$ cat src/rtl/roic_lvds_tx_serializer_pkg.sv
// roic_tx_pkg: shared state type and default word patterns for the ROIC LVDS transmit serializer.
package roic_tx_pkg;

    typedef enum logic [1:0] {
        IDLE,
        TRAIN,
        SHIFT
    } tx_state_e;

    localparam logic [15:0] TRAIN_PATTERN_DEF = 16'hF0F0;
    localparam logic [15:0] IDLE_PATTERN_DEF  = 16'hA5A5;

endpackage

$ cat src/rtl/roic_lvds_tx_serializer_if.sv
// roic_lvds_tx_serializer_if: parallel word valid/ready handshake feeding the serializer.
interface roic_lvds_tx_serializer_if #(
    parameter int WORD_WIDTH = 16
);
    logic [WORD_WIDTH-1:0] word_data;
    logic                  word_valid;
    logic                  word_ready;

    modport master (output word_data, output word_valid, input word_ready);
    modport slave  (input word_data, input word_valid, output word_ready);
endinterface

$ cat src/rtl/roic_lvds_tx_serializer_clkdiv.sv
// roic_tx_clkdiv: free-running clk_in / DIV_RATIO divider; output is the counter MSB (50% duty).
module roic_tx_clkdiv #(
    parameter int DIV_RATIO = 4
) (
    input  logic clk_in,
    input  logic clk_reset_n,
    output logic clk_div_out
);
    localparam int DW = $clog2(DIV_RATIO);

    logic [DW-1:0] div_cnt_q, div_cnt_d;

    always_comb div_cnt_d = div_cnt_q + DW'(1);

    always_ff @(posedge clk_in or negedge clk_reset_n) begin
        if (!clk_reset_n) begin
            div_cnt_q <= '0;
        end else begin
            div_cnt_q <= div_cnt_d;
        end
    end

    assign clk_div_out = div_cnt_q[DW-1];
endmodule

$ cat src/rtl/roic_lvds_tx_serializer.sv
// roic_lvds_tx_serializer: ROIC emulator emitting serial data, frame clock and divided clock.
// Optional ramp test-pattern source is built when ROIC_TX_RAMP_PATTERN_EN is defined.
module roic_lvds_tx_serializer
    import roic_tx_pkg::*;
#(
    parameter int                    WORD_WIDTH    = 16,
    parameter int                    DIV_RATIO     = 4,
    parameter int                    TRAIN_WORDS   = 8,
    parameter logic [WORD_WIDTH-1:0] TRAIN_PATTERN = WORD_WIDTH'(TRAIN_PATTERN_DEF),
    parameter logic [WORD_WIDTH-1:0] IDLE_PATTERN  = WORD_WIDTH'(IDLE_PATTERN_DEF)
) (
    input  logic                     clk_in,
    input  logic                     clk_reset_n,
    input  logic                     tx_enable,
    roic_lvds_tx_serializer_if.slave word_if,
`ifdef ROIC_TX_RAMP_PATTERN_EN
    input  logic                     ramp_mode,
`endif
    input  logic                     clear_underflow,
    output logic                     sdata_out,
    output logic                     fclk_out,
    output logic                     clk_div_out,
    output logic                     train_active,
    output logic                     underflow
);
    localparam int             CW          = $clog2(WORD_WIDTH);
    localparam int             TW          = $clog2(TRAIN_WORDS) + 1;
    localparam logic [CW-1:0]  LAST_BIT    = CW'(WORD_WIDTH - 1);
    localparam logic [CW-1:0]  PRELAST_BIT = CW'(WORD_WIDTH - 2);
    localparam logic [CW-1:0]  HALF_BIT    = CW'(WORD_WIDTH / 2);
    localparam logic [TW-1:0]  LAST_TRAIN  = TW'(TRAIN_WORDS - 1);

    tx_state_e             state_q, state_d;
    logic [CW-1:0]         bit_cnt_q, bit_cnt_d;
    logic [TW-1:0]         train_cnt_q, train_cnt_d;
    logic [WORD_WIDTH-1:0] shreg_q, shreg_d;
    logic                  sdata_q, sdata_d;
    logic                  fclk_q, fclk_d;
    logic                  ready_q, ready_d;
    logic                  train_q, train_d;
    logic                  uflow_q, uflow_d;
    logic                  cont_q, cont_d;
    logic                  last_train;
    logic                  load_en;
    logic [WORD_WIDTH-1:0] load_word;
`ifdef ROIC_TX_RAMP_PATTERN_EN
    logic                  ramp_sel_q, ramp_sel_d;
    logic [WORD_WIDTH-1:0] ramp_cnt_q, ramp_cnt_d;
    logic [WORD_WIDTH-1:0] ramp_base;
`endif

    roic_tx_clkdiv #(.DIV_RATIO(DIV_RATIO)) u_clkdiv (
        .clk_in      (clk_in),
        .clk_reset_n (clk_reset_n),
        .clk_div_out (clk_div_out)
    );

    assign last_train = (train_cnt_q == LAST_TRAIN);

    // Continue/stop and ready are decided one bit early so word_ready can be a registered output.
    always_comb begin
        state_d     = state_q;
        bit_cnt_d   = bit_cnt_q;
        train_cnt_d = train_cnt_q;
        shreg_d     = {shreg_q[WORD_WIDTH-2:0], 1'b0};
        sdata_d     = shreg_q[WORD_WIDTH-1];
        cont_d      = cont_q;
        ready_d     = 1'b0;
        uflow_d     = uflow_q & ~clear_underflow;
        load_en     = 1'b0;
        load_word   = TRAIN_PATTERN;
`ifdef ROIC_TX_RAMP_PATTERN_EN
        ramp_sel_d  = ramp_sel_q;
        ramp_cnt_d  = ramp_cnt_q;
        ramp_base   = (state_q == TRAIN) ? '0 : ramp_cnt_q;
`endif
        unique case (state_q)
            IDLE: begin
                bit_cnt_d   = '0;
                train_cnt_d = '0;
                if (tx_enable) begin
                    state_d = TRAIN;
                    load_en = 1'b1;
                end
            end
            default: begin
                bit_cnt_d = bit_cnt_q + CW'(1);
                if (bit_cnt_q == PRELAST_BIT) begin
                    cont_d  = tx_enable;
                    ready_d = tx_enable && ((state_q == SHIFT) || last_train);
`ifdef ROIC_TX_RAMP_PATTERN_EN
                    ramp_sel_d = ramp_mode;
                    ready_d    = ready_d && !ramp_mode;
`endif
                end
                if (bit_cnt_q == LAST_BIT) begin
                    bit_cnt_d = '0;
                    if (!cont_q) begin
                        state_d = IDLE;
                    end else if ((state_q == TRAIN) && !last_train) begin
                        train_cnt_d = train_cnt_q + TW'(1);
                        load_en     = 1'b1;
                    end else begin
                        state_d = SHIFT;
                        load_en = 1'b1;
`ifdef ROIC_TX_RAMP_PATTERN_EN
                        if (state_q == TRAIN) ramp_cnt_d = '0;
                        if (ramp_sel_q) begin
                            load_word  = ramp_base;
                            ramp_cnt_d = ramp_base + WORD_WIDTH'(1);
                        end else
`endif
                        if (word_if.word_valid) begin
                            load_word = word_if.word_data;
                        end else begin
                            load_word = IDLE_PATTERN;
                            uflow_d   = 1'b1;
                        end
                    end
                end
            end
        endcase
        if (load_en) begin
            sdata_d = load_word[WORD_WIDTH-1];
            shreg_d = {load_word[WORD_WIDTH-2:0], 1'b0};
        end
        if (state_d == IDLE) sdata_d = 1'b0;
        fclk_d  = (state_d != IDLE) && (bit_cnt_d < HALF_BIT);
        train_d = (state_d == TRAIN);
    end

    always_ff @(posedge clk_in or negedge clk_reset_n) begin
        if (!clk_reset_n) begin
            state_q     <= IDLE;
            bit_cnt_q   <= '0;
            train_cnt_q <= '0;
            shreg_q     <= '0;
            sdata_q     <= 1'b0;
            fclk_q      <= 1'b0;
            ready_q     <= 1'b0;
            train_q     <= 1'b0;
            uflow_q     <= 1'b0;
            cont_q      <= 1'b0;
        end else begin
            state_q     <= state_d;
            bit_cnt_q   <= bit_cnt_d;
            train_cnt_q <= train_cnt_d;
            shreg_q     <= shreg_d;
            sdata_q     <= sdata_d;
            fclk_q      <= fclk_d;
            ready_q     <= ready_d;
            train_q     <= train_d;
            uflow_q     <= uflow_d;
            cont_q      <= cont_d;
        end
    end

`ifdef ROIC_TX_RAMP_PATTERN_EN
    always_ff @(posedge clk_in or negedge clk_reset_n) begin
        if (!clk_reset_n) begin
            ramp_sel_q <= 1'b0;
            ramp_cnt_q <= '0;
        end else begin
            ramp_sel_q <= ramp_sel_d;
            ramp_cnt_q <= ramp_cnt_d;
        end
    end
`endif

    assign word_if.word_ready = ready_q;
    assign sdata_out          = sdata_q;
    assign fclk_out           = fclk_q;
    assign train_active       = train_q;
    assign underflow          = uflow_q;
endmodule

$ cat src/flat_wrapper.sv
// flat-port wrapper written by rule: the top's interface ports become plain ports
module roic_lvds_tx_serializer_flat import roic_tx_pkg::*;
#(
    parameter int                    WORD_WIDTH    = 16,
    parameter int                    DIV_RATIO     = 4,
    parameter int                    TRAIN_WORDS   = 8,
    parameter logic [WORD_WIDTH-1:0] TRAIN_PATTERN = WORD_WIDTH'(TRAIN_PATTERN_DEF),
    parameter logic [WORD_WIDTH-1:0] IDLE_PATTERN  = WORD_WIDTH'(IDLE_PATTERN_DEF)
)
  (clk_in, clk_reset_n, tx_enable, clear_underflow, sdata_out, fclk_out, clk_div_out, train_active, underflow, word_if_word_data, word_if_word_valid, word_if_word_ready);
  roic_lvds_tx_serializer_if #(.WORD_WIDTH(WORD_WIDTH)) word_if_i ();
  input  logic clk_in;
  input  logic clk_reset_n;
  input  logic tx_enable;
  input  logic clear_underflow;
  output logic sdata_out;
  output logic fclk_out;
  output logic clk_div_out;
  output logic train_active;
  output logic underflow;
  input wire logic [$bits(word_if_i.word_data)-1:0] word_if_word_data;
  input wire logic [$bits(word_if_i.word_valid)-1:0] word_if_word_valid;
  output wire logic [$bits(word_if_i.word_ready)-1:0] word_if_word_ready;
  assign word_if_i.word_data = word_if_word_data;
  assign word_if_i.word_valid = word_if_word_valid;
  assign word_if_word_ready = word_if_i.word_ready;
  roic_lvds_tx_serializer #(.WORD_WIDTH(WORD_WIDTH), .DIV_RATIO(DIV_RATIO), .TRAIN_WORDS(TRAIN_WORDS), .TRAIN_PATTERN(TRAIN_PATTERN), .IDLE_PATTERN(IDLE_PATTERN)) u_core (.clk_in(clk_in), .clk_reset_n(clk_reset_n), .tx_enable(tx_enable), .word_if(word_if_i), .clear_underflow(clear_underflow), .sdata_out(sdata_out), .fclk_out(fclk_out), .clk_div_out(clk_div_out), .train_active(train_active), .underflow(underflow));
endmodule
$ cat config.mk
export PLATFORM = asap7
export DESIGN_NAME = roic_lvds_tx_serializer_flat
export DESIGN_NICKNAME = d
export VERILOG_FILES = /design/src/rtl/roic_lvds_tx_serializer_pkg.sv /design/src/rtl/roic_lvds_tx_serializer_if.sv /design/src/rtl/roic_lvds_tx_serializer_clkdiv.sv /design/src/rtl/roic_lvds_tx_serializer.sv /design/src/flat_wrapper.sv
export SDC_FILE = /design/constraint.sdc
export NUM_CORES = 1
export LEC_CHECK = 0
export BUFFER_PORTS_ARGS = -buffer_cell BUFx3_ASAP7_75t_R
export CAP_MARGIN = 10
export CORE_AREA = 1 1 8.7 8.9
export CORNER = TC
export CTS_BUF_LIST = BUFx2_ASAP7_75t_R BUFx4_ASAP7_75t_R BUFx8_ASAP7_75t_R
export DETAILED_ROUTE_END_ITERATION = 8
export DIE_AREA = 0 0 9.7 9.9
export PLACE_DENSITY_LB_ADDON = 0.3
export SLEW_MARGIN = 30
export SYNTH_ARGS = -nofsm -noshare
export SYNTH_HDL_FRONTEND = slang
export SYNTH_SLANG_ARGS = --single-unit
$ cat constraint.sdc
# times in ps, capacitances in fF
create_clock -name clk_in -period 330 [get_ports clk_in]
set_input_delay 66 -clock clk_in [delete_from_list [all_inputs] [get_ports clk_in]]
set_output_delay 66 -clock clk_in [all_outputs]
set_load 0.5 [all_outputs]
Yosys cells after proc, flatten, opt, wreduce, memory -nomap -nowiden

Index checks and enable logic that the tools add are counted.

Register bits: 34
Input bits: 21
Output and inout bits: 6
Logic and storage cells: 67

Add/sub/neg operators: 3
$lt $le $gt $ge: 1
Eq/ne operators: 6
Mux-type cells: 30
Bitwise logic cells: 3
Reductions and logical operators: 13

Operator list:

| operator                                             | number |
|---|---|
| two-way mux 16 bit                                   | 6 |
| two-way mux 4 bit                                    | 6 |
| two-way mux 1 bit                                    | 13 |
| two-way mux 2 bit                                    | 5 |
| adder 4 x 1 -> 4 bit (second input constant)         | 2 |
| equality test 4 bit (second input constant)          | 2 |
| nonzero test 2 bit                                   | 4 |
| equality test 2 x 1 -> 1 bit (second input constant) | 2 |
| equality test 4 x 3 -> 1 bit (second input constant) | 1 |
| logical NOT 2 bit                                    | 2 |
| < comparator 4 bit (second input constant)           | 1 |
| logical AND 1 bit                                    | 3 |
| AND reduction 3 bit                                  | 1 |
| adder 2 x 1 -> 2 bit (second input constant)         | 1 |
| equality test 2 bit (second input constant)          | 1 |
| NOT 1 bit                                            | 2 |
| AND reduction 2 bit                                  | 1 |
| AND 1 bit                                            | 1 |
| logical NOT 1 bit                                    | 1 |
| logical OR 1 bit                                     | 1 |

Longest topological paths before layout

Gate-level depths: netlist of run 1.

Depth after elaboration: 9
Mapped depth: 6
Gate-level depth less buffers: 4

By module

A second synthesis of run 1 with hierarchy kept.

Cells, all modules: 141
Area, all modules: 22.964 um^2

By module, submodules not included:

| module                  | instances | cells each | area each (um^2) |
|---|---|---|---|
| roic_lvds_tx_serializer | 1         | 136        | 21.943 |
| roic_tx_clkdiv          | 1         | 5          | 1.021 |

Worst setup path after synthesis of run 1

No wires, ideal clock.

Path kind: reg2reg
From: reg u_core.bit_cnt_q[0]
To: reg u_core.shreg_q[14]
Setup time: 18.8 ps
Data arrival time: 234.2 ps
Data required time: 311.2 ps
Path slack: 77.0 ps
Stages on the path, launching flop included: 6
Clock period less this slack: 253.0 ps
Cell sequence: DFFASRHQNx1 > OR5x1 > OA21x2 > BUFx12f > NAND2x1 > OA21x2

Longest elaborated chain between the ends: 4

RTL lines:

| element                                                        | line                           | RTL |
|---|---|---|
| start, declared                                                | roic_lvds_tx_serializer.sv:34  | `logic [CW-1:0] bit_cnt_q, bit_cnt_d;` |
| start signal, assigned                                         | roic_lvds_tx_serializer.sv:146 | `bit_cnt_q <= bit_cnt_d;` |
| equality test 4 bit (*)                                        | roic_lvds_tx_serializer.sv:96  | `if (bit_cnt_q == LAST_BIT) begin` |
| two-way mux 16 bit / two-way mux 1 bit (equally long branches) | roic_lvds_tx_serializer.sv:96  |  |
| two-way mux 16 bit / two-way mux 1 bit (equally long branches) | roic_lvds_tx_serializer.sv:77  | `unique case (state_q)` |
| two-way mux 16 bit (*)                                         | roic_lvds_tx_serializer.sv:123 | `if (load_en) begin` |
| via u_core.shreg_d[14]                                         | roic_lvds_tx_serializer.sv:36  | `logic [WORD_WIDTH-1:0] shreg_q, shreg_d;` |
| end signal, assigned                                           | roic_lvds_tx_serializer.sv:148 | `shreg_q <= shreg_d;` |
| end, declared                                                  | roic_lvds_tx_serializer.sv:36  |  |

Mark *: on every way through the listed nets, which the timed path passes. The rest lies on a longest branch.
A chain may end at the register's enable or synchronous reset.

Worst setup path in the final report of run 1

From: reg u_core.bit_cnt_q[0]
To: reg u_core.shreg_q[11]

Same word-level chain as after synthesis.

==> results of run 1 <==
-- stage by stage --
step,util (%),hold WS [ps]
6_report,48.4,22.8
5_1_grt,48.4,22.4
4_1_cts,48.4,22.3
3_5_place_dp,47.4,49.1
3_3_place_gp,47.4,49.0
2_1_floorplan,-,44.8
-- power by group --
part / switching (W) / internal [W]
clock: 0.0000364 / 0.0000285
combinational: 0.0000462 / 0.0000626
sequential: 0.0000256 / 0.000141
total: 0.000108 / 0.000232
-- worst max-delay path: stages, from the launching register on --
cell	delay, ps
DFFASRHQNx1	85
OR5x1	69
AOI21x1	64
AO22x2	41
-- cell usage after synthesis (3+ instances only) --
cell type	instances
DFFASRHQNx1	33
INVx1	23
NAND2x1	11
OA21x2	8
AND2x2	7
AO21x1	6
AND3x1	5
OR2x2	5
AO22x2	4
AO32x1	4
AOI22x1	4
NOR2x1	4
BUFx3	3
OA211x2	3
OR5x1	3
-- final timing paths --
| check | slack (ps) | cells after the start | end |
|---|---|---|---|
| max reg2reg | 53 | 3 | u_core.shreg_q[11] |
| max in group asynchronous | 277 | 1 | u_core.train_cnt_q[1] |
| min | 23 | 1 | u_core.shreg_q[6] |
| max | 53 | 3 | u_core.shreg_q[11] |
| min reg2reg | 49 | 0 | u_core.u_clkdiv.div_cnt_q[0] |
| min in group clk_in | 32 | 2 | u_core.shreg_q[14] |
-- routing by layer --
metal | global-route usage [%] | up-vias | share of wire (%)
M5 | 2.11 | 0 | 4.1
M1 | - | 569 | -
M6 | 0 | 0 | 0
M7 | 0 | - | 0
M3 | 9.34 | 54 | 46
M4 | 1.94 | 16 | 5.9
M2 | 12.1 | 823 | 43
-- flip-flops by register name, summed over array words and instances (netlist names) --
signal,flops
u_core.u_clkdiv.div_cnt_q,2
u_core.word_if.word_ready,1
u_core.train_active,1
u_core.sdata_out,1
u_core.state_q,2
u_core.fclk_out,1
u_core.train_cnt_q,4
u_core.bit_cnt_q,4
u_core.shreg_q,15
u_core.underflow,1
u_core.cont_q,1
-- final cells by class --
class | count | area [µm²] | share of cell area [%]
inverters | 23 | 1.01 | 3.58
well taps | 56 | 1.63 | 5.82
clock buffers | 7 | 0.612 | 2.18
flip-flops and latches | 33 | 12.5 | 44.6
tie cells | 33 | 1.44 | 5.14
repair buffers | 26 | 2.27 | 8.10
multi-input cells | 80 | 8.59 | 30.6
-- cells by family after synthesis --
family / share of synthesized area [%]
buffers and inverters: 7.05
AOI/OAI and AO/OA: 17.3
other: 0.192
DFF: 55.0
xor gates and xnor gates: 2.12
and+or+nand+nor: 18.3
-- layout by cell type (no fill, tap or decap), types with 3 or more instances in the layout --
cell / synthesis / routed
AND2x2: 7 / 7
AND3x1: 5 / 5
AO21x1: 6 / 6
AO22x2: 4 / 4
AO32x1: 4 / 4
AOI22x1: 4 / 4
BUFx2: 1 / 6
BUFx3: 3 / 26
DFFASRHQNx1: 33 / 33
INVx1: 23 / 23
NAND2x1: 11 / 11
NOR2x1: 4 / 4
OA211x2: 3 / 3
OA21x2: 8 / 8
OR2x2: 5 / 5
OR5x1: 3 / 3
TIEHIx1: 1 / 33
==> run metrics, run 1 <==
outcome completed; Setup Slack @ Placement 57.9 ps; vias in the first global route 1387; die area 96.0 µm²; Buffers on Ports 26; Starting Density 39.2%; M3 wire length 180 µm; final setup slack of the worst path 52.9 ps; #FFs+latches synth 33; placed cell area 27.5 µm²; register area share after synthesis 55.0%; HP Class in -> async; Synth async-reset ratio 100%; Setup-failing EPs final 0; drt total wl 391 µm; total grt overflow 0; worst slew pin tran 115 ps; Mapped Cells 142; Setup CP Type reg -> reg; Rel. slew slack 64.0%; H-tree levels 2; total power 0.000340 W; post-route cell area 28.1 µm²; Final Cycle Share 84.0%; Lkg Pwr 18.2 nW; hold-fix buffer count after cts 0; Setup crit end kind flop; routability cong. 0.500; Post-Layout Cell Count 258; fmax 3610 MHz; wire per inst 1.52 µm; die width 9.70 µm; clock root buffer BUFx2; RSZ-0062 raised after global routing no; routed wl M4 23 µm; crit start category flop; FF-to-FF Start u_core.bit_cnt_q[0]; leading area contributor after synthesis DFFASRHQNx1; clk slew on worst S/H paths 29 ps; postcts setup bufs 0; post-CTS resize count 0; wl on M2 170 µm; largest net degree at the start of global routing 34; crit path from u_core.bit_cnt_q[0]; Clk Latency, worst-skew pair 50 ps; Core ar. 58.0 µm²; share of layout cells above drive strength 1 32.7%; max cap viols 0; Most used DFF post-synth DFFASRHQNx1; final setup TNS 0 ps; minimum clock period 277 ps; GR Util All Layers 5.16%; Final Hold Violating Endpoints 0; DRC 0; top cells by area, synth DFFASRHQNx1, INVx1, NAND2x1; initial DRC count 34; Initial DRT Pass Iterations 3; CTS Buffer Depth 2; placed insts 251; # diodes 0; worst vdd ir 2750 µV; fin. max-slew vios 0; post-DP HPWL 290 µm; library cells used by synthesis 30; post-synth top area share 55.0%; via count 1462; vias per inst 5.67; clock sink count 33; Nets 223; Avg Cell Area, Syn 0.160 µm²; clock skew 4.50 ps; TritonCTS clock tree done; Row Count 28; CP max FO 14; Num CTS Buffers 5; Ys Warns 1; area growth from synthesis to layout 23.4%; synthesized cell area 22.7 µm²; CP required 364 ps; Crit path arrival time 311 ps; Routed Antenna Nets 0; Die Ht 9.90 µm; first-pass GRT wire length 642 µm; I/O pin count 27; PwrDens 12100 mW/mm²; Fillers 300
No activity file was read; power rests on OpenSTA's default activity.
==> run 2: changes to the inputs <==
==> constraint.sdc (replaced) <==
# times in ps, capacitances in fF
create_clock -name clk_in -period 250 [get_ports clk_in]
set_input_delay 50 -clock clk_in [delete_from_list [all_inputs] [get_ports clk_in]]
set_output_delay 50 -clock clk_in [all_outputs]
set_load 0.5 [all_outputs]
==> run 2 against run 1 <==
  * Wire length increased by 4.6%
  * Clock-buffer cell count is the same
  * Die area did not move
  * Combinational power grew 72%
  * Core utilization is 3.0 points higher
  * Final cell count up 7.4%
  * Setup slack got worse by 45 ps
==> run metrics, run 2 (synthesized netlist as in run 1, its figures left out) <==
FF-to-FF Start u_core.cont_q; total power 0.000493 W; critical-path cell list OR5x1, OA21x2, BUFx4f, AO32x1; I/O pin count 27; CP max FO 9; vias per inst 5.66; TritonCTS clock tree done; minimum clock period 242 ps; CP required 297 ps; area growth from synthesis to layout 31.2%; Final Hold Violating Endpoints 0; Largest register FFs 15; hold-fix buffer count after cts 0; die width 9.70 µm; post-DP HPWL 315 µm; crit-path leading delay family compound AO/OA/AOI/OAI gates; clock sink count 33; RSZ-0062 raised after global routing no; routed wl M4 29 µm; largest net degree at the start of global routing 34; hold slack final 3.52 ps; flop-to-flop setup slack 8 ps; peak per-stage delay on the critical path 64 ps; Regs by FF count u_core.shreg_q x15, u_core.bit_cnt_q x4, u_core.train_cnt_q x4; first-pass GRT wire length 673 µm; M3 wire length 188 µm; Core ar. 58.0 µm²; Setup crit end kind flop; fmax 4140 MHz; Lkg Pwr 21.3 nW; worst slew pin tran 102 ps; register with the most flip-flops u_core.shreg_q; Routed Antenna Nets 0; Die Ht 9.90 µm; cells on worst reg2reg path 4; fin. max-slew vios 0; final setup TNS 0 ps; crit start category flop; vias in the first global route 1468; via count 1569; Fillers 307; clock skew 4.50 ps; die area 96.0 µm²; Buffers on Ports 26; GR Util All Layers 5.39%; HP Class in -> async; share of layout cells above drive strength 1 38.5%; total grt overflow 0; Rel. slew slack 68.0%; drt total wl 409 µm; Initial DRT Pass Iterations 2; wl on M2 174 µm; outcome completed; Nets 241; Num CTS Buffers 5; clock root buffer BUFx2; DRC 0; reg2reg end u_core.shreg_q[10]; # diodes 0; Clk Latency, worst-skew pair 51 ps; Final Cycle Share 96.7%; wire per inst 1.48 µm; Buf/Inv on CP 1; PwrDens 16500 mW/mm²; Max Used Layer M5; Row Count 28; H-tree levels 2; max cap viols 0; Crit path arrival time 289 ps; clk slew on worst S/H paths 31 ps; Starting Density 39.2%; initial DRC count 29; Slowest cell on crit path DFFASRHQNx1; CTS Buffer Depth 2; worst vdd ir 3350 µV; commonest non-fill, non-tap cells in the layout BUFx3, DFFASRHQNx1, TIEHIx1, INVx1, NAND2x1; Setup-failing EPs final 0; Setup CP Type reg -> reg; routability cong. 0.542; commonest non-fill, non-tap cell in the layout BUFx3
==> run 2: layout make-up <==
cell class                      instances  area [µm²]  share of cell area, %
Sequential cell                        33        12.5                   41.9
Multi-Input combinational cell         80        8.59                   28.8
Timing Repair Buffer                   44        3.88                   13.0
Tap cell                               56        1.63                   5.47
Tie cell                               33        1.44                   4.84
Inverter                               23        1.01                   3.37
Clock buffer                            7       0.714                   2.39
Clock inverter                          1      0.0583                  0.196
==> run 2: where the power goes <==
group          total [W]  internal, W  switching [W]  leakage (nW)
Sequential      0.000206     0.000186      0.0000198          5.32
Combinational   0.000187     0.000106      0.0000817          15.1
Clock          0.0000994    0.0000480      0.0000514         0.870
Total           0.000493     0.000340       0.000153          21.3
==> run 2: what timing repair did <==
action / CTS / global route
setup buffers: 0 / 2
gates resized for setup: 0 / 1
endpoints found under the setup margin: 0 / 8
==> run 2: layer usage <==
layer | up-vias | track usage, %
M1 | 606 | -
M2 | 869 | 12.4
M3 | 75 | 10.2
M4 | 19 | 1.90
M5 | 0 | 2.02
M6 | 0 | 0
M7 | - | 0
==> run 2: worst max path at each step <==
stage | start | endpoint | depth (start not counted)
6_report | u_core.cont_q | u_core.shreg_q[10] | 4
5_1_grt | u_core.bit_cnt_q[2] | u_core.shreg_q[12] | 4
4_1_cts | u_core.bit_cnt_q[3] | u_core.train_cnt_q[1] | 5
3_5_place_dp | u_core.bit_cnt_q[3] | u_core.shreg_q[13] | 4
3_3_place_gp | u_core.cont_q | u_core.shreg_q[13] | 4
2_1_floorplan | u_core.bit_cnt_q[1] | u_core.shreg_q[14] | 5
==> run 2: metrics by stage <==
step | cells | util (%) | area, µm² | setup slack [ps]
global placement | 267 | 49.8 | 28.9 | 8.46
global route | 277 | 51.5 | 29.8 | 0.431
CTS | 275 | 51.1 | 29.6 | 1.94
detailed placement | 267 | 49.8 | 28.9 | 4.37
finish | 277 | 51.5 | 29.8 | 8.21
floorplan | 174 | - | 24.1 | 1.06
==> run 3: changes to the inputs <==
==> constraint.sdc (replaced) <==
# times in ps, capacitances in fF
create_clock -name clk_in -period 220 [get_ports clk_in]
set_input_delay 44 -clock clk_in [delete_from_list [all_inputs] [get_ports clk_in]]
set_output_delay 44 -clock clk_in [all_outputs]
set_load 0.5 [all_outputs]
==> run 3 against run 2 <==
  * First-iteration DRC count is 6.9% higher
  * Setup slack worse by 28 ps
  * Worst hold slack better by 5.1 ps
  * Wire length is 5.6% higher
  * Sequential cell count stayed put
  * Final cell count is 4.7% higher
  * Final area is 4.2% higher
  * Sequential power is 14% higher
  * Clock-buffer cell count is 2 lower
  * Register-to-register slack worse by 28 ps
  * The run now ends with setup timing unresolved
  * Clock power is 20% lower
  * Core utilization is 2.1 points higher
==> run metrics, run 3 (synthesized netlist as in run 1, its figures left out) <==
post-DP HPWL 322 µm; clock sink count 33; total grt overflow 0; Setup crit end kind flop; FF-to-FF Start u_core.bit_cnt_q[3]; Hold Startpoint word_if_word_data[6]; minimum clock period 240 ps; Final Cycle Share 109%; Setup CP Type reg -> reg; M3 wire length 219 µm; worst slew pin tran 101 ps; outcome finished, violations left; DRC 0; GR Util All Layers 5.75%; TritonCTS clock tree done; crit path from u_core.bit_cnt_q[3]; Final Util 53.6%; Core ar. 58.0 µm²; worst vdd ir 3550 µV; Rel. slew slack 68.5%; Routed Antenna Nets 0; wl on M2 167 µm; commonest non-fill, non-tap cell in the layout BUFx3; CTS Buffer Depth 2; CP required 257 ps; clock root buffer BUFx2; failing checks setup timing; # diodes 0; Largest register FFs 15; clock skew 4.01 ps; routability cong. 0.537; max cap viols 0; wire per inst 1.49 µm; drt total wl 432 µm; fmax 4170 MHz; fin. max-slew vios 0; CP max FO 4; die area 96.0 µm²; HP Class in -> reg; Initial DRT Pass Iterations 3; register with the most flip-flops u_core.shreg_q; largest net degree at the start of global routing 34; Die Ht 9.90 µm; routed wl M4 31 µm; share of layout cells above drive strength 1 43.2%; clk slew on worst S/H paths 30 ps; H-tree levels 2; Clk Latency, worst-skew pair 50 ps; die width 9.70 µm; crit start category flop; Starting Density 39.2%; Setup-failing EPs final 22; hold slack final 8.65 ps; Crit path arrival time 276 ps; via count 1608; Regs by FF count u_core.shreg_q x15, u_core.bit_cnt_q x4, u_core.train_cnt_q x4; Num CTS Buffers 5; Buffers on Ports 26; first-pass GRT wire length 704 µm; Final Hold Violating Endpoints 0; initial DRC count 31; RSZ-0062 raised after global routing yes; commonest non-fill, non-tap cells in the layout BUFx3, DFFASRHQNx1, TIEHIx1, INVx1, NAND2x1; Nets 256; final setup TNS -283 ps; area growth from synthesis to layout 36.6%; Row Count 28; final setup slack of the worst path -19.6 ps; vias in the first global route 1522; vias per inst 5.54; Lkg Pwr 24.0 nW; I/O pin count 27; PwrDens 17900 mW/mm²
[run 3: cell types whose count changed in the layout (fill, tap and decap cells not counted), sizes merged]
cell | before | now
BUF | 51 | 64
[run 3: stage by stage]
stage | setup slack [ps] | std cells | instance area (µm²) | power (W)
floorplan | -28.4 | 174 | 24.3 | 0.000387
global placement | -16.2 | 276 | 29.7 | 0.000459
detailed placement | -17.1 | 276 | 29.7 | 0.000460
CTS | -20.1 | 287 | 30.8 | 0.000553
global route | -24.3 | 290 | 31.1 | 0.000577
finish | -19.6 | 290 | 31.1 | 0.000556
[run 3: cell type report]
class                      count  area (µm²)
clock inverter                 1      0.0583
clock buffer                   5       0.365
sequential                    33        12.5
fill                         309        26.9
tie                           33        1.44
multi-input combinational     80        8.72
tap                           56        1.63
timing repair buffer          59        5.32
inverter                      23        1.02
[run 3: worst max-delay path, cell delays in order, from the launching register on]
cell and delay [ps]:
DFFASRHQNx1 65, BUFx3 25, OR4x1 47, NOR2x1 22
BUFx3 23, AO31x2 20, AND3x1 24
[run 3: path summary, 6_finish.rpt]
path / slack (ps) / to / cells past startpoint
setup / recovery: -20 / u_core.train_cnt_q[0] / 6
hold / removal: 9 / u_core.shreg_q[7] / 3
setup reg to reg: -20 / u_core.train_cnt_q[0] / 6
hold reg to reg: 48 / u_core.shreg_q[5] / 1
max in group asynchronous: 174 / u_core.state_q[0] / 2
min in group asynchronous: 16 / u_core.shreg_q[6] / 2
[run 3: routing by layer]
| metal | share of wire, % | GRT usage, % | vias up |
|---|---|---|---|
| M7 | 0 | 0 | - |
| M6 | 0 | 0 | 0 |
| M5 | 3.0 | 2.11 | 0 |
| M4 | 7.2 | 2.11 | 18 |
| M3 | 51 | 11.5 | 71 |
| M2 | 39 | 12.4 | 885 |
| M1 | - | - | 634 |
[run 3: power by group]
group	internal (W)	switching, W	leakage (nW)
registers	0.000212	0.0000228	5.32
logic	0.000143	0.0000986	18.2
clock network	0.0000245	0.0000552	0.392
total	0.000379	0.000177	24.0
[run 3: timing repair]
item | 4_1_cts | 5_1_grt
setup buffers | 5 | 2
endpoints found under the setup margin | 26 | 26
gates resized for setup | 7 | 1
hold buffers | 0 | 1
pin swaps | 10 | 5
endpoints found under the hold margin | 0 | 4
